==> src/rtl/mem_bus_arbiter.sv <==
// Arbitrates the single memory/IO bus between the IF fetch port and the MEM data port.
// MEM always has priority; each access is a registered req/ack handshake with a timeout.
module mem_bus_arbiter #(
    parameter logic [7:0] TIMEOUT = 8'd255
) (
    input  logic        i_clock,
    input  logic        i_reset,        // active low
    input  logic        i_flush,
    input  logic        i_if_req,
    input  logic [31:0] i_if_addr,
    output logic [31:0] o_if_rdata,
    output logic        o_if_stall,
    input  logic        i_mem_rd,
    input  logic        i_mem_wr,
    input  logic        i_mem_sign,
    input  logic [1:0]  i_mem_width,
    input  logic [31:0] i_mem_addr,
    input  logic [31:0] i_mem_wdata,
    output logic [31:0] o_mem_rdata,
    output logic        o_mem_stall,
    output logic        o_mem_misalign,
    output logic        o_bus_timeout,
    output logic        o_bus_req,
    output logic        o_bus_we,
    output logic [31:0] o_bus_addr,
    output logic [3:0]  o_bus_be,
    output logic [31:0] o_bus_wdata,
    input  logic [31:0] i_bus_rdata,
    input  logic        i_bus_ack
);

    localparam logic [1:0] S_IDLE    = 2'd0;
    localparam logic [1:0] S_MEM_BUS = 2'd1;
    localparam logic [1:0] S_IF_BUS  = 2'd2;

    logic [1:0]  r_state;
    logic [7:0]  r_cnt;
    logic        r_mem_done;
    logic        r_if_done;
    logic        r_kill;
    logic [1:0]  r_lane;
    logic [1:0]  r_width;
    logic        r_sign;
    logic        r_bus_timeout;
    logic        r_bus_req;
    logic        r_bus_we;
    logic [31:0] r_bus_addr;
    logic [3:0]  r_bus_be;
    logic [31:0] r_bus_wdata;
    logic [31:0] r_mem_rdata;
    logic [31:0] r_if_rdata;

    logic        w_mem_access;
    logic        w_misalign;
    logic        w_mem_stall;
    logic        w_if_stall;
    logic        w_start_mem;
    logic        w_start_if;
    logic        w_timeout;
    logic        w_finish;
    logic [3:0]  w_be;
    logic [31:0] w_wdata;
    logic [31:0] w_lane_data;
    logic [31:0] w_load_data;

    assign w_mem_access = i_mem_rd | i_mem_wr;
    assign w_misalign   = w_mem_access &
                          (((i_mem_width == 2'b01) & i_mem_addr[0]) |
                           (i_mem_width[1] & (i_mem_addr[1:0] != 2'b00)));
    assign w_mem_stall  = w_mem_access & ~r_mem_done & ~w_misalign;
    assign w_if_stall   = (i_if_req & ~r_if_done) | w_mem_stall;

    assign w_start_mem  = (r_state == S_IDLE) & w_mem_stall;
    assign w_start_if   = (r_state == S_IDLE) & ~w_start_mem & i_if_req & ~i_flush & ~r_if_done;
    assign w_timeout    = (r_state != S_IDLE) & ~i_bus_ack & (r_cnt == TIMEOUT - 8'd1);
    assign w_finish     = (r_state != S_IDLE) & (i_bus_ack | w_timeout);

    always_comb begin
        w_be    = 4'b1111;
        w_wdata = i_mem_wdata;
        case (i_mem_width)
            2'b00: begin
                w_be    = 4'b0001 << i_mem_addr[1:0];
                w_wdata = {4{i_mem_wdata[7:0]}};
            end
            2'b01: begin
                w_be    = i_mem_addr[1] ? 4'b1100 : 4'b0011;
                w_wdata = {2{i_mem_wdata[15:0]}};
            end
            default: ;
        endcase
    end

    // Lane selection uses the address captured at issue, so it cannot drift during the handshake.
    assign w_lane_data = i_bus_rdata >> {r_lane, 3'b000};

    always_comb begin
        w_load_data = i_bus_rdata;
        case (r_width)
            2'b00: w_load_data = {{24{r_sign & w_lane_data[7]}}, w_lane_data[7:0]};
            2'b01: w_load_data = {{16{r_sign & w_lane_data[15]}}, w_lane_data[15:0]};
            default: ;
        endcase
    end

    always_ff @(posedge i_clock or negedge i_reset) begin
        if (!i_reset) begin
            r_state       <= S_IDLE;
            r_cnt         <= 8'd0;
            r_mem_done    <= 1'b0;
            r_if_done     <= 1'b0;
            r_kill        <= 1'b0;
            r_lane        <= 2'b00;
            r_width       <= 2'b00;
            r_sign        <= 1'b0;
            r_bus_timeout <= 1'b0;
            r_bus_req     <= 1'b0;
            r_bus_we      <= 1'b0;
            r_bus_addr    <= 32'd0;
            r_bus_be      <= 4'd0;
            r_bus_wdata   <= 32'd0;
            r_mem_rdata   <= 32'd0;
            r_if_rdata    <= 32'd0;
        end else begin
            r_bus_timeout <= 1'b0;
            // A done flag lives exactly until the pipeline has advanced past its stall.
            if (r_mem_done && !w_mem_stall) r_mem_done <= 1'b0;
            if (r_if_done && !w_if_stall)   r_if_done  <= 1'b0;

            case (r_state)
                S_IDLE: begin
                    if (w_start_mem) begin
                        r_state     <= S_MEM_BUS;
                        r_cnt       <= 8'd0;
                        r_bus_req   <= 1'b1;
                        r_bus_we    <= i_mem_wr;
                        r_bus_addr  <= {i_mem_addr[31:2], 2'b00};
                        r_bus_be    <= w_be;
                        r_bus_wdata <= w_wdata;
                        r_lane      <= i_mem_addr[1:0];
                        r_width     <= i_mem_width;
                        r_sign      <= i_mem_sign;
                    end else if (w_start_if) begin
                        r_state     <= S_IF_BUS;
                        r_cnt       <= 8'd0;
                        r_kill      <= 1'b0;
                        r_bus_req   <= 1'b1;
                        r_bus_we    <= 1'b0;
                        r_bus_addr  <= {i_if_addr[31:2], 2'b00};
                        r_bus_be    <= 4'b1111;
                    end
                end
                S_MEM_BUS: begin
                    if (w_finish) begin
                        r_state       <= S_IDLE;
                        r_bus_req     <= 1'b0;
                        r_bus_we      <= 1'b0;
                        r_mem_done    <= 1'b1;
                        r_bus_timeout <= w_timeout;
                        r_mem_rdata   <= w_timeout ? 32'd0 : w_load_data;
                    end else begin
                        r_cnt <= r_cnt + 8'd1;
                    end
                end
                S_IF_BUS: begin
                    if (i_flush) r_kill <= 1'b1;
                    if (w_finish) begin
                        r_state       <= S_IDLE;
                        r_bus_req     <= 1'b0;
                        r_kill        <= 1'b0;
                        r_if_done     <= ~(r_kill | i_flush);
                        r_bus_timeout <= w_timeout;
                        r_if_rdata    <= w_timeout ? 32'd0 : i_bus_rdata;
                    end else begin
                        r_cnt <= r_cnt + 8'd1;
                    end
                end
                default: r_state <= S_IDLE;
            endcase
        end
    end

    assign o_if_rdata     = r_if_rdata;
    assign o_if_stall     = w_if_stall;
    assign o_mem_rdata    = r_mem_rdata;
    assign o_mem_stall    = w_mem_stall;
    assign o_mem_misalign = w_misalign;
    assign o_bus_timeout  = r_bus_timeout;
    assign o_bus_req      = r_bus_req;
    assign o_bus_we       = r_bus_we;
    assign o_bus_addr     = r_bus_addr;
    assign o_bus_be       = r_bus_be;
    assign o_bus_wdata    = r_bus_wdata;

endmodule

==> config.mk <==
export PLATFORM = asap7
export DESIGN_NAME = mem_bus_arbiter
export DESIGN_NICKNAME = d
export VERILOG_FILES = /design/src/rtl/mem_bus_arbiter.sv
export SDC_FILE = /design/constraint.sdc
export NUM_CORES = 1
export LEC_CHECK = 0
export ABC_CLOCK_PERIOD_IN_PS = 730
export BUFFER_PORTS_ARGS = -buffer_cell BUFx2_ASAP7_75t_R
export CAP_MARGIN = 20
export CORE_MARGIN = 0.5
export CORE_UTILIZATION = 40
export CORNER = TC
export CTS_BUF_LIST = BUFx4_ASAP7_75t_R
export DETAILED_ROUTE_END_ITERATION = 10
export GPL_TIMING_DRIVEN = 0
export PLACE_DENSITY = 0.65
export SETUP_SLACK_MARGIN = 5.0
export SKIP_CTS_REPAIR_TIMING = 1
export SLEW_MARGIN = 20
export SYNTH_ARGS = -nofsm -noshare
export SYNTH_HDL_FRONTEND = slang
export SYNTH_SLANG_ARGS = --single-unit
==> constraint.sdc <==
# times in ps, capacitances in fF
create_clock -name i_clock -period 730 [get_ports i_clock]
set_clock_uncertainty 15 [all_clocks]
set_input_delay 146 -clock i_clock [delete_from_list [all_inputs] [get_ports i_clock]]
set_output_delay 146 -clock i_clock [all_outputs]
set_load 1 [all_outputs]
Yosys cells after proc, flatten, opt, wreduce, memory -nomap -nowiden
Cells that the tools add are included.

Bits in registers: 153. Latch bits: 0. Bits in writable memories: 0. Memory bits (read-only): 0. Bits of input ports: 138. Output and inout port bits: 138. Logic and storage cells: 119. Memories: 0.

Add/subtract/negate cells: 1. Multipliers: 0. Divide/modulo/power cells: 0. Order comparisons: 0. Equal/unequal tests: 12. Shifts and indexed selects: 2. Mux-type cells: 37. Bitwise gates (word level): 28. Reduce and logical (&&, ||, !) cells: 23.

Operator list (number): $mux 32 (4); $pmux 32 s2 (2); $shr 32x5->16 (1); $mux 8 (3); $and 1x1->1 (16); $mux 1 (16); $pmux 8 s2 (1); $mux 4 (3); $reduce_bool 2->1 (6); $reduce_and 2->1 (5); $reduce_and 3->1 (3); $add 8x1->8 const B (1); $eq 8x8->1 const B (1); $ne 2x2->1 const B (4); $pmux 4 s2 (1); $not 1->1 (7); $eq 2x1->1 const B (3); $logic_not 2->1 (3); $mux 2 (3); $ne 3x3->1 const B (2); $pmux 1 s2 (3); $or 1x1->1 (5); $pmux 2 s2 (1); $reduce_and 4->1 (1); other kinds (6) (8).

Longest topological paths before layout
Gate-level depths: netlist (run 1).

Depth in word-level cells: 15. Gate-level depth with buffers: 8. Mapped depth without buffers: 5.

Worst setup path before layout (run 1)
OpenSTA, ideal clock, no wires.

Path type: input to output. Start point: input i_mem_width[1]. End point: output o_if_stall. Arrival: 260.1 ps. Data required time: 569.0 ps. Setup slack: 308.9 ps. Stages: 5. Buffers on the path: 1. Cells stage by stage: BUFx3 -> AO21x1 -> AO21x1 -> INVx1 -> AO21x1.

Word-level cells in the longest chain between the ends: 7. Elaborated cells on any way between the ends: 8. Those cells by class: 1 x eq/ne; 7 x bitwise.

RTL lines: from (decl) (RTL line 16) `input logic [1:0] i_mem_width,`; $eq 2x1->1 (RTL line 68) `(((i_mem_width == 2'b01) & i_mem_addr[0]) |`; $and 1x1->1 (RTL line 68); $or 1x1->1 (*) (RTL line 68); $and 1x1->1 (*) (RTL line 67) `assign w_misalign = w_mem_access &`; $not 1->1 (*) (RTL line 70) `assign w_mem_stall = w_mem_access & ~r_mem_done & ~w_misalign;`; $and 1x1->1 (*) (RTL line 70); net o_mem_stall (RTL line 20) `output logic o_mem_stall,`; $or 1x1->1 (*) (RTL line 71) `assign w_if_stall = (i_if_req & ~r_if_done) | w_mem_stall;`; to (decl) (RTL line 12) `output logic o_if_stall,`.

Mark *: on every way through the listed nets, which the timed path passes. The rest lies on a longest branch.

Worst setup path in the final report (run 1)
Start point: input i_mem_addr[0]. End point: output o_if_stall.

Word-level cells in the longest chain between the ends: 7. Elaborated cells on any way between the ends: 8. Those cells by class: 7 x bitwise; 1 x reduce/logical.

RTL lines: from (decl) (RTL line 17) `input logic [31:0] i_mem_addr,`; $reduce_bool 2->1 (RTL line 69) `(i_mem_width[1] & (i_mem_addr[1:0] != 2'b00)));`; $and 1x1->1 (RTL line 69); $or 1x1->1 (*) (RTL line 68); $and 1x1->1 (*) (RTL line 67); $not 1->1 (*) (RTL line 70); $and 1x1->1 (*) (RTL line 70); $or 1x1->1 (*) (RTL line 71).

Every way passes the cells marked *; elsewhere a longest branch is shown, timed or not.

==> results.txt, run 1 <==
outcome: finished clean
Sw Ratio: 0.364
# fillers: 1666
antenna viol nets, final: 0
layout cell share with drive strength beyond 1: 0.411
I/O Buffers: 270
count of final max-slew check failures: 0
n_diodes: 0
Congestion Overflow GR: 0
Core Footprint: 299 sq um
most used cell, CP: AO21x1
Sink Count: 151
via/cell ratio: 6.62
Seq cells post-synth: 151
Max Freq: 2170 MHz
Max Cap Viol: 0
CP arrival: 299 ps
CTS Root Cell: BUFx4
mapped cell area: 120 sq um
crit end category: output pin
post-synthesis simple-gate area fraction: 0.126
largest family of logic cells by synthesized area: compound AO/OA/AOI/OAI gates
first drt pass iteration count: 5
PwrDens: 7560 nW/um^2
total negative slack: 0 ps
Die H: 18.3 um
Final Hold Fails: 0
Yosys cell types: 35
largest net degree at the start of global routing: 52
die width: 18.3 um
RSZ-0062 raised after global routing: false
drc violations: 0
drt initial violations: 214
hold slack: 41.3 ps
sw power: 0.000425 W
largest fanout on the critical path: 6
die area: 336 sq um
CP delay by family, top: compound AO/OA/AOI/OAI gates
Peak VDD IR: 0.00163 V
worst path bufs/invs: 3
worst slew pin tran: 97.8 ps
internal power consumption: 0.000742 W
Final nets: 1463
synthesized-area fraction occupied by adder cells: 0
H-tree Lvls: 4
XOR/XNOR Fraction of Synth Area: 0.00667
global-route usage over all layers: 0.107
WS Path Type: in -> out
area delta synth->final: 28.6%
setup violators final: 0
Reg clk slew, reported paths: 25 ps
Max-slew headroom: 0.694
final worst-path cycle share: 0.631
Seq/Total Area, Yosys: 0.476
sequential power share: 0.398
Core Util, Final: 0.517
wire length per cell: 2.02 um
Boundary Pins: 276
placed cell count: 1434
gpl congestion: 0.573
via count: 9694
Leakage Power: 105 nW
Ys Warns: 1
Critical Path RT: 569 ps
TritonCTS clock tree: built
complex-gate fraction of the synthesized area: 0.282
Non-Filler Instances: 1465
Comb power frac: 0.478
FP Rows: 64
Avg Inst Size Synth: 0.136 sq um
Clk pwr share: 0.123
number of global-route vias before repair: 8847
post-DP HPWL: 2.36 mm
Max Root-Sink Buffers: 2
CTS Buf Count: 17
final WL: 2.97 mm
Final Critical Period: 460 ps
worst min path class: reg -> reg
Critical-path top delay cell: AO21x1
Starting Density: 0.402
Syn Inst Count: 882
CP cell instances: BUFx2 -> AO21x1 -> AO21x1 -> INVx1 -> AO21x1 -> BUFx2
Startpoint Class: primary input
first-pass GRT wire length: 4.58 mm
max incr delay on CP: 34 ps
clock latency on the worst-skew pair: 75 ps
flip-flops by register name, summed over array words and instances (netlist names), 4 cells and up:
signal and flops:
o_bus_wdata 32, o_if_rdata 32, o_mem_rdata 32, o_bus_addr 30
r_cnt 8, o_bus_be 4
cell usage after synthesis:
cell type / n / area, sq um
AND2x2: 43 / 3.76
AND3x1: 40 / 3.50
AND5x1: 1 / 0.117
AO211x2: 1 / 0.233
AO21x1: 73 / 6.39
AO21x2: 29 / 2.96
AO221x1: 1 / 0.146
AO222x2: 7 / 1.22
AO22x1: 23 / 3.02
AO31x2: 1 / 0.233
AO32x1: 1 / 0.117
AOI211x1: 1 / 0.175
AOI21x1: 57 / 6.65
AOI22x1: 4 / 0.583
BUFx2: 50 / 3.65
BUFx3: 5 / 0.437
BUFx6f: 3 / 0.437
DFFASRHQNx1: 151 / 57.2
INVx1: 194 / 8.49
INVx2: 1 / 0.0583
NAND2x1: 68 / 5.95
NOR2x1: 7 / 0.612
OA211x2: 55 / 6.42
OA21x2: 24 / 2.45
OA222x2: 1 / 0.175
OA22x2: 18 / 2.62
OAI21x1: 4 / 0.467
OR2x2: 2 / 0.175
OR3x1: 5 / 0.437
OR4x1: 2 / 0.204
OR5x1: 3 / 0.350
TIEHIx1: 1 / 0.0437
TIELOx1: 1 / 0.0437
XNOR2x2: 1 / 0.160
XOR2x2: 4 / 0.642
layer usage:
metal  vias to the layer above  part of all wire  track usage  wire [um]
M7                           -                 0            0          0
M6                           0                 0            0          0
M5                           0             0.038       0.0298        113
M4                         158              0.11       0.0380        327
M3                         678              0.47        0.208       1390
M2                        5232              0.38        0.252       1130
M1                        3626                 -            -          -
power groups by stage:
| stage | logic (W) | clock network (W) | registers, W |
|---|---|---|---|
| after global routing | 0.000590 | 0.000153 | 0.000471 |
| after global placement | 0.000556 | 0 | 0.000473 |
| after CTS | 0.000563 | 0.000146 | 0.000465 |
| after detailed placement | 0.000561 | 0 | 0.000472 |
| after floorplan | 0.000371 | 0 | 0.000465 |
| final | 0.000558 | 0.000144 | 0.000465 |
final cells by class:
class	count	area [sq um]	share of cell area
multi-input cells	476	49.8	0.322
clock buffers	18	1.84	0.0119
plain buffers	58	4.52	0.0293
well taps	128	3.73	0.0242
clock inverters	13	1.22	0.00793
flip-flops and latches	151	57.2	0.371
inverters	195	8.54	0.0553
tie cells	153	6.69	0.0433
repair buffers	273	20.9	0.135
path summary, 6_finish.rpt:
check	endpoint	from	cells past startpoint	slack (ps)
max in group asynchronous	o_if_rdata[29]	i_reset	3	525
hold / removal	o_bus_addr[18]	o_bus_addr[18]	1	41
setup reg to reg	o_if_rdata[27]	r_cnt[1]	7	352
hold reg to reg	o_bus_addr[18]	o_bus_addr[18]	1	41
min in group asynchronous	o_bus_addr[12]	i_reset	1	53
setup / recovery	o_if_stall	i_mem_addr[0]	6	270
metrics by stage:
stage / setup slack, ps / total power [W] / instance area (sq um)
after floorplan: 309 / 0.000836 / 127
after global placement: 269 / 0.00103 / 150
after detailed placement: 268 / 0.00103 / 151
after CTS: 268 / 0.00117 / 154
after global routing: 262 / 0.00121 / 154
final: 270 / 0.00117 / 154
logic make-up (layout without fill, tap and decap cells):
group / count (synthesis) / count (layout)
other: 2 / 153
AND/OR/NAND/NOR: 171 / 171
XOR/XNOR: 5 / 5
AO/OA/AOI/OAI: 300 / 300
flip-flops: 151 / 151
buffers and inverters: 253 / 557
cells in the final DEF, fill, tap and decap left out, drive strengths merged, types with 3 or more instances in the layout:
cell type,netlist,routed
NAND2,68,68
AND3,40,40
AO222,7,7
AND2,43,43
OR5,3,3
AOI22,4,4
OAI21,4,4
AO21,102,102
XOR2,4,4
OA22,18,18
TIEHI,1,151
INV,195,207
AO22,23,23
OA211,55,55
OA21,24,24
BUF,58,349
NOR2,7,7
OR3,5,5
DFFASRHQN,151,151
AOI21,57,57
Note: power is estimated with default switching activity, not from simulation.
==> inputs of run 2 (changes only) <==
--- a/config.mk
+++ b/config.mk
@@ -5,7 +5,8 @@
 export SDC_FILE = /design/constraint.sdc
 export NUM_CORES = 1
 export LEC_CHECK = 0
-export ABC_CLOCK_PERIOD_IN_PS = 730
+export ABC_AREA = 1
+export ABC_CLOCK_PERIOD_IN_PS = 380
 export BUFFER_PORTS_ARGS = -buffer_cell BUFx2_ASAP7_75t_R
 export CAP_MARGIN = 20
 export CORE_MARGIN = 0.5
@@ -14,7 +15,7 @@
 export CTS_BUF_LIST = BUFx4_ASAP7_75t_R
 export DETAILED_ROUTE_END_ITERATION = 10
 export GPL_TIMING_DRIVEN = 0
-export PLACE_DENSITY = 0.65
+export PLACE_DENSITY = 0.67
 export SETUP_SLACK_MARGIN = 5.0
 export SKIP_CTS_REPAIR_TIMING = 1
 export SLEW_MARGIN = 20
==> constraint.sdc (replaced) <==
# times in ps, capacitances in fF
create_clock -name i_clock -period 380 [get_ports i_clock]
set_clock_uncertainty 15 [all_clocks]
set_input_delay 76 -clock i_clock [delete_from_list [all_inputs] [get_ports i_clock]]
set_output_delay 76 -clock i_clock [all_outputs]
set_load 1 [all_outputs]
==> run 2 against run 1 <==
  * Worst setup slack got worse by 250 ps
  * Critical path depth increased by 2
  * Power increased by 120%
  * Synthesized cell count increased by 16%
  * Core utilization decreased by 0.083 points
  * Area after synthesis increased by 9.7%
  * Via count increased by 10%
  * Cell area increased by 9.4%
  * Flip-flop and latch count unchanged
  * Critical path type is now reg -> reg
==> results.txt, run 2 <==
Clk pwr share: 0.113 (-0.010)
largest fanout on the critical path: 10 (+4)
Syn Inst Count: 1020 (+16%)
Sink Count: 151 (unchanged)
H-tree Lvls: 4 (unchanged)
PwrDens: 15300 nW/um^2 (+100%)
CP arrival: 406 ps (+107 ps)
most frequent cells in the layout: BUFx2, INVx1, DFFASRHQNx1, TIEHIx1, NOR2x1
most common cell after layout, fill and taps aside: BUFx2
Crit path depth: 8 (+2)
antenna viol nets, final: 0 (unchanged)
reg2reg setup slack: 18 ps (-334 ps)
Ys Warns: 1 (unchanged)
Reg clk slew, reported paths: 27 ps (+2 ps)
layout cell share with drive strength beyond 1: 0.348 (-0.0624)
I/O Buffers: 270 (unchanged)
outcome: finished clean
predominant post-synthesis flop cell: DFFASRHQNx1
final WL: 3.29 mm (+11%)
drc violations: 0 (unchanged)
sw power: 0.00110 W (+160%)
TritonCTS clock tree: built
clock latency on the worst-skew pair: 78 ps (+2 ps)
die width: 19.2 um (+4.5%)
internal power consumption: 0.00149 W (+100%)
Startpoint Class: flop
count of final max-slew check failures: 0 (unchanged)
Max Freq: 2760 MHz
worst path bufs/invs: 1 (-2)
CP cell instances: NOR2x1 -> NAND2x1 -> NOR2x1 -> NAND2x1 -> AND2x2 -> NAND2x1 -> BUFx2 -> AOI21x1
Core Util, Final: 0.517 (-0.000827)
post-route cell area: 169 sq um (+9.4%)
Synth area leaders: DFFASRHQNx1, OAI21x1, NOR2x1
WS Path Type: reg -> reg
Final Hold Fails: 0 (unchanged)
FP Rows: 67 (+4.7%)
Boundary Pins: 276 (unchanged)
Seq cells post-synth: 151 (unchanged)
Synth top area share: 0.434 (-0.0420)
setup violators final: 0 (unchanged)
Congestion Overflow GR: 0 (unchanged)
M2 Wirelength: 1.20 mm (+5.7%)
drt initial violations: 191 (-11%)
worst reg2reg path depth: 8 (+1)
worst min path class: in -> reg
Avg Inst Size Synth: 0.129 sq um (-5.2%)
first-pass GRT wire length: 5.01 mm (+9.2%)
Final nets: 1625 (+11%)
Peak VDD IR: 0.00395 V (+140%)
DR WL M4: 372 um (+14%)
CTS Root Cell: BUFx4
Area after DPL: 163 sq um (+7.9%)
Post-synth top cells: INVx1, DFFASRHQNx1, NOR2x1, OAI21x1, AO21x1
Yosys cell types: 32 (-8.6%)
Core Footprint: 327 sq um (+9.6%)
worst slew pin tran: 111 ps (+13.1 ps)
Comb power frac: 0.539 (+0.061)
Max Cap Viol: 0 (unchanged)
most used cell, CP: NAND2x1
via count: 10700 (+10%)
area delta synth->final: 28.3%
Critical-path top delay cell: DFFASRHQNx1
Max Root-Sink Buffers: 2 (unchanged)
max incr delay on CP: 83 ps (+49 ps)
Die H: 19.2 um (+4.5%)
gpl congestion: 0.589 (+2.8%)
global-route usage over all layers: 0.109 (+0.00207)
die area: 367 sq um (+9.1%)
# fillers: 1844 (+11%)
Starting Density: 0.403 (about the same)
Synth area leader: DFFASRHQNx1
count leader, synth: INVx1
CTS Buf Count: 17 (unchanged)
Final Critical Period: 362 ps
Worst R2R End: o_mem_rdata[30]
Max-slew headroom: 0.653 (-0.0409)
mapped cell area: 132 sq um (+9.7%)
via/cell ratio: 6.54 (-1.2%)
RSZ-0062 raised after global routing: false
fraction of registers with async set/reset: 1.00 (unchanged)
crit end category: flop
sequential power share: 0.349 (-0.049)
Seq/Total Area, Yosys: 0.434 (-0.0420)
worst hold path startpoint: i_mem_wdata[2]
Tot Pwr: 0.00259 W (+120%)
largest net degree at the start of global routing: 55 (+5.8%)
origin of the worst setup path: r_cnt[4]
number of global-route vias before repair: 9964 (+13%)
Critical Path RT: 424 ps (-145 ps)
Setup crit end: o_mem_rdata[30]
first drt pass iteration count: 4 (-1)
Leakage Power: 115 nW (+9.0%)
RR Startpoint: r_cnt[4]
wire length per cell: 2.01 um (-0.58%)
final worst-path cycle share: 0.953
n_diodes: 0 (unchanged)
post-DP HPWL: 2.57 mm (+8.9%)
M3 WL: 1.58 mm (+14%)
Sw Ratio: 0.426 (+0.0615)
CP delay by family, top: simple AND/OR/NAND/NOR gates
## run 2: cell count changes after synthesis, sizes merged, moves of 16 or more
cell	change
AND2	+32
AO22	-23
AOI21	-25
NAND2	-16
NOR2	+121
OA21	+21
OA211	-55
OAI21	+107
## run 2: cells by family after synthesis
family / after synthesis / synth area share
AO/OA/AOI/OAI: 317 / 0.260
flip-flops: 151 / 0.434
AND/OR/NAND/NOR: 303 / 0.204
other: 2 / 0.000664
XOR/XNOR: 1 / 0.00122
buffers and inverters: 246 / 0.0995
## run 2: layout make-up
type,count,area (sq um),area share
tie cells,153,6.69,0.0396
flip-flops and latches,151,57.2,0.339
clock buffers,18,1.84,0.0109
plain buffers,64,5.09,0.0301
multi-input cells,621,61.3,0.363
well taps,134,3.91,0.0231
clock inverters,13,1.81,0.0107
repair buffers,297,23.1,0.137
inverters,182,8.03,0.0475
## run 2: worst reg2reg max path, stage delays in order, from the launching register on
cell and delay [ps]:
DFFASRHQNx1 83, NOR2x1 25, NAND2x1 22, NOR2x1 21, NAND2x1 37, AND2x2 33, NAND2x1 31, BUFx2 57
AOI21x1 21
## run 2: routing by layer
metal,track usage,vias to the layer above,part of all wire
M3,0.217,725,0.48
M5,0.0320,0,0.041
M2,0.250,5779,0.36
M1,-,4000,-
M7,0,-,0
M6,0,0,0
M4,0.0375,173,0.11
## run 2: stage by stage
stage	hold slack (ps)	setup TNS (ps)	cells	setup slack [ps]
finish	5.09	0	1633	17.7
global placement	41.1	-5.37	1575	-1.68
floorplan	39.7	0	1171	33.5
global route	0.0406	0	1633	4.12
CTS	-32.9	-73.4	1609	-6.53
detailed placement	41.7	-16.3	1578	-3.57
## run 2: power by group through the flow
stage	sequential, W	clock, W	combinational [W]
finish	0.000905	0.000292	0.00140
detailed placement	0.000918	0	0.00138
CTS	0.000906	0.000295	0.00139
global placement	0.000919	0	0.00137
global route	0.000917	0.000311	0.00147
floorplan	0.000900	0	0.000997
## run 2: worst min path at each step
stage | to | cells past startpoint
floorplan | o_bus_addr[10] | 1
global placement | o_bus_addr[26] | 1
detailed placement | o_bus_addr[28] | 1
CTS | o_bus_addr[26] | 1
global route | o_bus_wdata[2] | 2
finish | o_bus_wdata[2] | 2
==> inputs of run 3 (changes only) <==
--- a/config.mk
+++ b/config.mk
@@ -10,12 +10,11 @@
 export BUFFER_PORTS_ARGS = -buffer_cell BUFx2_ASAP7_75t_R
 export CAP_MARGIN = 20
 export CORE_MARGIN = 0.5
-export CORE_UTILIZATION = 40
+export CORE_UTILIZATION = 25
 export CORNER = TC
-export CTS_BUF_LIST = BUFx4_ASAP7_75t_R
+export CTS_BUF_LIST = BUFx2_ASAP7_75t_R
 export DETAILED_ROUTE_END_ITERATION = 10
 export GPL_TIMING_DRIVEN = 0
-export PLACE_DENSITY = 0.67
 export SETUP_SLACK_MARGIN = 5.0
 export SKIP_CTS_REPAIR_TIMING = 1
 export SLEW_MARGIN = 20
==> run 3 against run 2 <==
  * Sequential share of layout area shrank 2.6 points
  * Non-clock buffer count up 200
  * Via count rose by 10%
  * Critical path depth is 2 lower
  * Critical path type is now reg -> out
==> results.txt, run 3 (synthesis results as in run 2) <==
worst min path class: in -> reg
Startpoint Class: flop
CP arrival: 274 ps (-132 ps)
CTS Buf Count: 17 (unchanged)
CTS Root Cell: BUFx2
Core Footprint: 519 sq um (+59%)
wire length per cell: 2.08 um (+3.2%)
number of global-route vias before repair: 10200 (+2.3%)
H-tree Lvls: 4 (unchanged)
M3 WL: 1.88 mm (+19%)
M2 Wirelength: 1.44 mm (+21%)
largest net degree at the start of global routing: 65 (+18%)
WS Path Type: reg -> out
most common cell after layout, fill and taps aside: BUFx2
Leakage Power: 127 nW (+11%)
total negative slack: 0 ps (unchanged)
Starting Density: 0.254 (-0.149)
Congestion Overflow GR: 0 (unchanged)
gpl congestion: 0.570 (-3.1%)
first drt pass iteration count: 4 (unchanged)
global-route usage over all layers: 0.0786 (-0.0306)
worst slew pin tran: 194 ps (+82.7 ps)
drc violations: 0 (unchanged)
Final nets: 1825 (+12%)
clock latency on the worst-skew pair: 95 ps (+18 ps)
final WL: 3.88 mm (+18%)
area delta synth->final: 39.2%
most frequent cells in the layout: BUFx2, INVx1, DFFASRHQNx1, TIEHIx1, NOR2x1
final worst-path cycle share: 0.961 (+0.00793)
setup violators final: 0 (unchanged)
outcome: finished clean
Final Critical Period: 365 ps (+3.01 ps)
largest fanout on the critical path: 4 (-6)
I/O Buffers: 270 (unchanged)
RSZ-0062 raised after global routing: true
post-DP HPWL: 2.91 mm (+13%)
layout cell share with drive strength beyond 1: 0.426 (+0.0782)
Boundary Pins: 276 (unchanged)
Max Freq: 2740 MHz (-0.82%)
# fillers: 2468 (+34%)
die width: 24.0 um (+25%)
first-pass GRT wire length: 5.59 mm (+12%)
Critical Path RT: 289 ps (-135 ps)
Reg clk slew, reported paths: 43 ps (+15 ps)
TritonCTS clock tree: built
PwrDens: 14300 nW/um^2 (-6.9%)
Peak VDD IR: 0.00293 V (-26%)
Max Root-Sink Buffers: 2 (unchanged)
via/cell ratio: 6.31 (-3.5%)
antenna viol nets, final: 0 (unchanged)
Die H: 24.0 um (+25%)
Sink Count: 151 (unchanged)
Max-slew headroom: 0.395 (-0.258)
via count: 11800 (+10%)
drt initial violations: 249 (+30%)
crit end category: output pin
count of final max-slew check failures: 0 (unchanged)
Core Util, Final: 0.353 (-0.163)
Max Cap Viol: 0 (unchanged)
die area: 574 sq um (+57%)
DR WL M4: 422 um (+13%)
Final Hold Fails: 0 (unchanged)
n_diodes: 0 (unchanged)
Tot Pwr: 0.00262 W (+0.99%)
FP Rows: 84 (+25%)
[run 3: cell types whose count changed in the layout (fill, tap and decap cells not counted), moves of 2 or more]
cell / change
BUFx6f: +2
NOR2x1: -2
BUFx3: +2
NOR2x2: +2
CKINVDCx5p33: -3
BUFx2: +215
INVx5: +3
BUFx4: -18
INVx4: +3
[run 3: worst max-delay path, stage by stage (launching register included)]
cell and delay [ps]:
DFFASRHQNx1 74, OAI21x1 19, INVx1 15, OAI21x1 18
INVx2 16, AO21x1 18, BUFx3 19
[run 3: final cells by class]
| type | count | area (sq um) | area share |
|---|---|---|---|
| Tie cell | 153 | 6.69 | 0.0365 |
| Inverter | 182 | 8.03 | 0.0438 |
| Multi-Input combinational cell | 621 | 61.5 | 0.335 |
| Buffer | 64 | 5.09 | 0.0277 |
| Timing Repair Buffer | 497 | 37.4 | 0.204 |
| Clock buffer | 17 | 1.24 | 0.00676 |
| Sequential cell | 151 | 57.2 | 0.312 |
| Clock inverter | 15 | 1.30 | 0.00708 |
| Tap cell | 168 | 4.90 | 0.0267 |
[run 3: final timing paths]
path	slack (ps)	cells after the start	start	to
hold / removal	15	4	i_mem_addr[0]	o_bus_be[0]
setup / recovery	15	6	r_mem_done	o_if_stall
max in group asynchronous	238	5	i_reset	r_mem_done
min in group asynchronous	22	5	i_reset	o_bus_addr[9]
setup reg to reg	20	8	r_cnt[3]	o_mem_rdata[24]
hold reg to reg	39	1	o_bus_addr[3]	o_bus_addr[3]
[run 3: report_power, final]
group	leakage, nW	internal (W)	switching, W
sequential	25.8	0.000761	0.000142
clock	2.67	0.0000648	0.000192
combinational	99.0	0.000659	0.000802
[run 3: layer usage]
metal / up-vias / track usage / share of wire
M1: 4401 / - / -
M2: 6364 / 0.181 / 0.37
M3: 827 / 0.151 / 0.48
M4: 189 / 0.0290 / 0.11
M5: 2 / 0.0235 / 0.035
M6: 2 / 0 / 0
M7: - / 0 / 0.00077
[run 3: stage by stage]
stage               hold WS [ps]  cell area, sq um  setup WS [ps]  std cells
floorplan                   39.7               138           33.5       1171
global placement            41.5               163          -14.0       1609
detailed placement          41.6               164          -14.2       1611
CTS                        -50.4               166          -30.6       1643
global route             -0.0634               183          -11.1       1868
finish                      15.2               183           14.7       1868
